<file path="src/rtl/lock_pkg.sv">
// Shared types and widths for the combination-lock controller.
package lock_pkg;
  typedef enum logic [1:0] {ENTRY, CHECK, OPEN, DENIED} lock_state_t;
  localparam int ATTEMPT_W   = 2;
  localparam int DIGIT_CNT_W = 4;
endpackage

</file>
<file path="src/rtl/btn_edge.sv">
// Registered rising-edge pulse for a debounced button level.
// A button held through reset stays disarmed until it has been seen low.
module btn_edge (
  input  logic clk,
  input  logic rst,
  input  logic btn,
  output logic pulse
);
  logic prev, armed;

  always_ff @(posedge clk) begin
    if (rst) begin
      prev  <= 1'b0;
      armed <= 1'b0;
      pulse <= 1'b0;
    end else begin
      prev  <= btn;
      armed <= armed | ~btn;
      pulse <= btn & ~prev & armed;
    end
  end
endmodule

</file>
<file path="src/rtl/combo_lock_ctrl.sv">
// Combination-lock controller: digit entry, registered compare, attempt count, lockout.
// Optional macro LOCK_TIMEOUT_EN makes the DENIED lockout expire after LOCKOUT_CYCLES clocks.
module combo_lock_ctrl
  import lock_pkg::*;
#(
  parameter int                          NUM_DIGITS     = 4,
  parameter int                          DIGIT_W        = 4,
  parameter logic [NUM_DIGITS*DIGIT_W-1:0] CODE         = 16'h1234,
  parameter int                          MAX_ATTEMPTS   = 3,
  parameter logic [31:0]                 LOCKOUT_CYCLES = 32'd50_000_000
) (
  input  logic               clk,
  input  logic               rst,
  input  logic [DIGIT_W-1:0] sw,
  input  logic               enter,
  input  logic               clear,
  input  logic               relock,
  output logic               done,
  output logic               fail,
  output logic [1:0]         attempt,
  output logic [3:0]         digit_cnt
);
  localparam int                     CODE_W  = NUM_DIGITS * DIGIT_W;
  localparam logic [ATTEMPT_W-1:0]   MAX_ATT = ATTEMPT_W'(MAX_ATTEMPTS);
  localparam logic [DIGIT_CNT_W-1:0] NDIG    = DIGIT_CNT_W'(NUM_DIGITS);

  generate
    if (MAX_ATTEMPTS < 1 || MAX_ATTEMPTS > 3)
      $error("combo_lock_ctrl: MAX_ATTEMPTS must be 1..3");
    if (NUM_DIGITS < 2 || NUM_DIGITS > 8)
      $error("combo_lock_ctrl: NUM_DIGITS must be 2..8");
    if (LOCKOUT_CYCLES < 32'd1)
      $error("combo_lock_ctrl: LOCKOUT_CYCLES must be nonzero");
  endgenerate

  logic enter_p, relock_p;

  btn_edge u_enter_edge  (.clk(clk), .rst(rst), .btn(enter),  .pulse(enter_p));
  btn_edge u_relock_edge (.clk(clk), .rst(rst), .btn(relock), .pulse(relock_p));

  lock_state_t       state;
  logic [CODE_W-1:0] entry;
`ifdef LOCK_TIMEOUT_EN
  logic [31:0]       lock_cnt;
`endif

  always_ff @(posedge clk) begin
    if (rst) begin
      state     <= ENTRY;
      done      <= 1'b0;
      fail      <= 1'b0;
      attempt   <= MAX_ATT;
      digit_cnt <= '0;
      entry     <= '0;
`ifdef LOCK_TIMEOUT_EN
      lock_cnt  <= '0;
`endif
    end else begin
      case (state)
        ENTRY: begin
          // clear takes priority over a same-cycle digit
          if (clear) begin
            digit_cnt <= '0;
            entry     <= '0;
          end else if (enter_p) begin
            entry     <= {entry[CODE_W-DIGIT_W-1:0], sw};
            digit_cnt <= digit_cnt + 1'b1;
            if (digit_cnt + 1'b1 == NDIG) state <= CHECK;
          end
        end
        CHECK: begin
          digit_cnt <= '0;
          entry     <= '0;
          if (entry == CODE) begin
            state   <= OPEN;
            done    <= 1'b1;
            attempt <= MAX_ATT;
          end else if (attempt > 2'd1) begin
            state   <= ENTRY;
            attempt <= attempt - 1'b1;
          end else begin
            state   <= DENIED;
            fail    <= 1'b1;
`ifdef LOCK_TIMEOUT_EN
            lock_cnt <= '0;
`endif
          end
        end
        OPEN: begin
          if (relock_p) begin
            state <= ENTRY;
            done  <= 1'b0;
          end
        end
        DENIED: begin
`ifdef LOCK_TIMEOUT_EN
          if (lock_cnt == LOCKOUT_CYCLES - 32'd1) begin
            state    <= ENTRY;
            fail     <= 1'b0;
            attempt  <= MAX_ATT;
            lock_cnt <= '0;
          end else begin
            lock_cnt <= lock_cnt + 32'd1;
          end
`else
          state <= DENIED;
`endif
        end
        default: state <= ENTRY;
      endcase
    end
  end
endmodule

</file>
<file path="config.mk">
export PLATFORM = asap7
export DESIGN_NAME = combo_lock_ctrl
export DESIGN_NICKNAME = d
export VERILOG_FILES = /design/src/rtl/lock_pkg.sv /design/src/rtl/btn_edge.sv /design/src/rtl/combo_lock_ctrl.sv
export SDC_FILE = /design/constraint.sdc
export NUM_CORES = 1
export LEC_CHECK = 0
export ABC_AREA = 1
export BUFFER_PORTS_ARGS = -buffer_cell BUFx2_ASAP7_75t_R
export CORE_MARGIN = 1
export CORE_UTILIZATION = 44
export CORNER = TC
export CTS_CLUSTER_DIAMETER = 25
export DETAILED_ROUTE_END_ITERATION = 6
export GPL_ROUTABILITY_DRIVEN = 0
export GPL_TIMING_DRIVEN = 1
export PLACE_DENSITY_LB_ADDON = 0.25
export SYNTH_ARGS = -nofsm -noshare
export SYNTH_HDL_FRONTEND = slang
export SYNTH_SLANG_ARGS = --single-unit
</file>
<file path="constraint.sdc">
# times in ps, capacitances in fF
create_clock -name clk -period 240 [get_ports clk]
set_input_delay 36 -clock clk [delete_from_list [all_inputs] [get_ports clk]]
set_output_delay 36 -clock clk [all_outputs]
set_load 2 [all_outputs]
</file>
Word-level counts from Yosys, hierarchy flattened --
Cells that the tools add are included.
Word-level totals: flip-flop bits (word level) 32, input port bits 9, output and inout port bits 8, logic and storage cells 65
Cells by class: add/sub/neg operators 2, magnitude comparators 1, eq/ne operators 11, multiplexer cells 18, bitwise logic cells 12, reductions and logical operators 9
Operator list (number):
- 16-bit two-way mux | 2
- 16-bit case mux with 2 select lines | 1
- 16-bit by 13-bit equality test with 1-bit output, second input constant | 1
- 2-bit two-way mux | 8
- 4-bit two-way mux | 2
- 2-bit case mux with 4 select lines | 1
- 4-bit case mux with 2 select lines | 1
- 2-bit inequality test, second input constant | 3
- 1-bit inverter | 6
- 3-bit AND reduction | 2
- 2-bit nonzero test | 3
- 4-bit by 1-bit adder with 4-bit output, second input constant | 1
- 1-bit AND | 4
- 2-bit equality test, second input constant | 2
- 4-bit by 3-bit equality test with 1-bit output, second input constant | 1
- 2-bit by 1-bit inequality test with 1-bit output, second input constant | 2
- 2-bit AND reduction | 2
- 4-bit AND reduction | 1
- 3-bit by 2-bit inequality test with 1-bit output, second input constant | 1
- 2-bit by 1-bit equality test with 1-bit output, second input constant | 1
- 2-bit by 1-bit > comparator with 1-bit output, second input constant | 1
- 2-bit logical NOT | 1
- 1-bit two-way mux | 2
- 1-bit bitwise OR | 2
- 2 further kinds | 2

Depth between registers and ports, before layout --
depth after elaboration 6, gate-level depth with buffers 8, depth with buffers taken out 8

Modules after synthesis --
Synthesis repeated with hierarchy kept, for this count alone.
Unflattened totals: cell total of the unflattened synthesis 173, area total of the unflattened synthesis 23.182 um2
Modules (own cells, without submodules):
- combo_lock_ctrl | instances 1, cells each 151, area each 20.033 um2
- btn_edge | instances 2, cells each 11, area each 1.575 um2

Worst setup path before layout --
OpenSTA, ideal clock, no wires.
kind reg-to-reg, from register state[0], to register digit_cnt[3], arrival 192.4 ps, data required time 218.4 ps, path slack 25.9 ps, stages on the path, launching flop included 8, path buffers 1, period minus slack after synthesis 214.1 ps, cells stage by stage DFFHQNx1 > NAND2x1 > OAI21x1 > BUFx6f > NOR2x2 > INVx2 > OR3x1 > AOI21x1
Between the ends: cells in the longest elaborated chain, start to end 3, elaborated cells on any way between the ends 6, classes of those cells 2 x eq/ne; 1 x mux; 3 x reduce/logical
Ends and longest elaborated chain:
- start: declaration | RTL line combo_lock_ctrl.sv:41 | lock_state_t state;
- start signal: assignment | RTL line combo_lock_ctrl.sv:49 | state <= ENTRY;
- start signal: assignment | RTL line combo_lock_ctrl.sv:68 | if (digit_cnt + 1'b1 == NDIG) state <= CHECK;
- start signal: assignment | RTL line combo_lock_ctrl.sv:75 | state <= OPEN;
- 2-bit logical NOT / 2-bit by 1-bit equality test with 1-bit output (equally long branches) | RTL line combo_lock_ctrl.sv:59 | case (state)
- 3-bit by 2-bit inequality test with 1-bit output (no line) / 2-bit nonzero test (equally long branches)
- 2-bit AND reduction (no line)
- end signal: assignment | RTL line combo_lock_ctrl.sv:67 | digit_cnt <= digit_cnt + 1'b1;
- end: declaration | RTL line combo_lock_ctrl.sv:21 | output logic [3:0] digit_cnt
Parallel ways exist; a longest one is shown, timed or not. A chain may end at the register's enable or synchronous reset.

Worst setup path after layout --
from register state[1], to register digit_cnt[2]
Same word-level chain as after synthesis.

==> impl_metrics.csv <==
group,metric,value,unit
cells_and_area,nNetsFinal,197,
die,die_width,8.87,um
clock_network,cts_root_buf,"BUFx2",
logic_synthesis,yosys_warnings,1,
clock_network,clock_latency,51,ps
logic_synthesis,async_flop_share,0,
global_routing,track_usage,0.0555,
global_routing,grt_max_degree,20,
clock_network,clk_pin_slew,31,ps
detailed_routing,wl_m4,24,um
outcome,status,"completed",
logic_synthesis,synth_comb_area_leader,"simple AND/OR/NAND/NOR gates",
logic_synthesis,synth.avg_cell_area,0.126,um^2
critical_path,required,280,ps
global_routing,grt_pass1_vias,1283,
die,rows,25,
logic_synthesis,synth-main-ff-cell,"DFFHQNx1",
critical_path,worstSetupStartpointType,"flip-flop",
clock_network,cts_buffers,5,
min_path,hp-class,"input port to flip-flop",
logic_synthesis,yosys.area.top_type,"DFFHQNx1",
timing,fin_skew,4.71,ps
clock_network,numClockSinks,32,
timing,finalCriticalPeriod,226,ps
logic_synthesis,synth_cells,165,
logic_synthesis,syn_area,20.8,um^2
detailed_routing,wl_m3,146,um
pwr,peakVddDrop,3.53,mV
logic_synthesis,synth.distinct_cells,18,
min_path,hold_path_startpoint,"rst",
timing,layout_setup_ws,13.8,ps
die,io_pins,17,
detailed_routing,drt_iter0_markers,5,
critical_path,r2r_start,"state[1]",
detailed_routing,vias,1304,
logic_synthesis,synth_top_area_share,0.449,
global_routing,grt_pass1_wl,552,um
clock_network,cts_tree,"done",
detailed_routing,drt-vias-per-instance,5.46,
placement,dp_cells,229,
clock_network,htreeDepth,2,
timing,fmax,4420,MHz
die,coreArea,45.9,um^2
clock_network,holdBufCountCts,0,
detailed_routing,m2_length,120,um
placement,dp_slack,13.5,ps
die,dieArea,78.7,um^2
pwr,powerDensity,12800,mW/mm^2
global_routing,overflow,0,
cells_and_area,drive_gt1_frac,0.302,
critical_path,critPathArrivalTime,267,ps
timing,post-route-period-util,0.943,
clock_network,post-cts-setup-buffers,0,
logic_synthesis,synthSimpleGateAreaFrac,0.242,
die,initial_core_util,0.453,
timing,rsz0062_at_grt,"false",
placement,port-buffer-count,16,
logic_synthesis,seq_area_frac_synth,0.449,
cells_and_area,diodes,0,
logic_synthesis,synth_compound_area_frac,0.215,
placement,dp_hpwl,240,um
timing,slew_violations,0,
logic_synthesis,synth.area.top_cells,"DFFHQNx1 (45%), NAND2x1 (6.7%), AO22x1 (6.3%)",
die,fp.dieH,8.87,um
critical_path,cp_max_fo,8,
logic_synthesis,synth_fp_nets,174,
timing,final-hold-violation-count,0,
timing,relSlewSlack,0.804,
pwr,power_leakage,21.6,nW
detailed_routing,first_pass_iters,2,
logic_synthesis,synth_xor_area_frac,0,
clock_network,cts_max_path_buffers,2,
timing,worstMarginPinSlew,62.7,ps
detailed_routing,drc_errors,0,
critical_path,cp-end-kind,"flip-flop",
clock_network,cts_resized,0,
detailed_routing,ant_nets,0,
critical_path,startpoint,"state[1]",
timing,setup_viol,0,
detailed_routing,wl,306,um
cells_and_area,finalNonFillerCells,239,
logic_synthesis,synthAdderAreaFrac,0,
critical_path,criticalPathCategory,"flip-flop to flip-flop",
flow_run,drv_cap,0,
timing,timing.setup.tns,0,ps
cells_and_area,area_growth,17.5,%
logic_synthesis,synth_seq_cells,32,
detailed_routing,wl_per_cell,1.28,um
Yosys cell counts (4+ instances only):
cell type  count
NAND2x1       16
AND2x2        14
OAI21x1        5
INVx1         28
DFFHQNx1      32
INVx2          5
AO21x1         9
AOI21x1       11
AO22x1        10
OA21x2         5
NOR2x1        14
BUFx2          4
area by class of cell:
type	instances	area, um^2
inverter	33	1.52
multi-input combinational	95	9.51
clock buffer	8	0.991
fill	238	21.5
tap	50	1.46
sequential	32	9.33
timing repair buffer	21	1.63
critical path, cell delays in order, from the launching register on:
cell and delay (ps):
DFFHQNx1 78, INVx2 22, NOR2x2 20, NOR2x1 16, OAI21x1 26, INVx1 22
AND3x2 31
where the power goes:
| group | internal (mW) | leakage [nW] | switching [mW] | total (mW) |
|---|---|---|---|---|
| registers | 0.160 | 7.06 | 0.00211 | 0.162 |
| logic | 0.00890 | 13.3 | 0.0121 | 0.0210 |
| clock network | 0.0740 | 1.26 | 0.0545 | 0.128 |
worst paths after layout:
| check | slack (ps) | depth (start not counted) | to |
|---|---|---|---|
| worst max-delay path | 14 | 6 | digit_cnt[2] |
| worst min-delay path | 6 | 2 | state[1] |
| worst max register to register | 14 | 6 | digit_cnt[2] |
| worst min register to register | 50 | 1 | u_relock_edge.pulse |
logic make-up after synthesis:
group	Yosys count
buf+inv	38
flops	32
simple gates	55
compound gates	40
placed cells by master (no fill, tap or decap), types with 9 or more instances in the layout:
master,Yosys,routed
DFFHQNx1,32,32
INVx1,28,28
BUFx2,4,24
NAND2x1,16,16
NOR2x1,14,14
AND2x2,14,14
AOI21x1,11,11
AO22x1,10,10
AO21x1,9,9
layer usage:
layer,track usage,share of wire,vias up
M7,0,0,-
M6,0,0,0
M5,0.0260,0.046,0
M4,0.0270,0.078,18
M3,0.106,0.48,49
M2,0.113,0.39,676
M1,-,-,561
stage by stage:
| step | instance area [um^2] | hold WS [ps] | power, mW | util |
|---|---|---|---|---|
| 6_report | 24.4 | 6.33 | 0.312 | 0.532 |
| 3_5_place_dp | 23.3 | 51.2 | 0.190 | 0.507 |
| 3_3_place_gp | 23.3 | 50.3 | 0.190 | 0.507 |
| 5_1_grt | 24.4 | 4.39 | 0.320 | 0.532 |
| 4_1_cts | 24.3 | 0.493 | 0.313 | 0.529 |
| 2_1_floorplan | 20.8 | 42.6 | 0.186 | - |
state kept, by name, summed over array words and instances, names as in the netlist:
register	flops
done	1
u_relock_edge.prev	1
fail	1
u_relock_edge.armed	1
u_relock_edge.pulse	1
digit_cnt	4
u_enter_edge.prev	1
state	2
u_enter_edge.armed	1
entry	16
attempt	2
u_enter_edge.pulse	1
No activity file was read; power rests on OpenSTA's default activity.
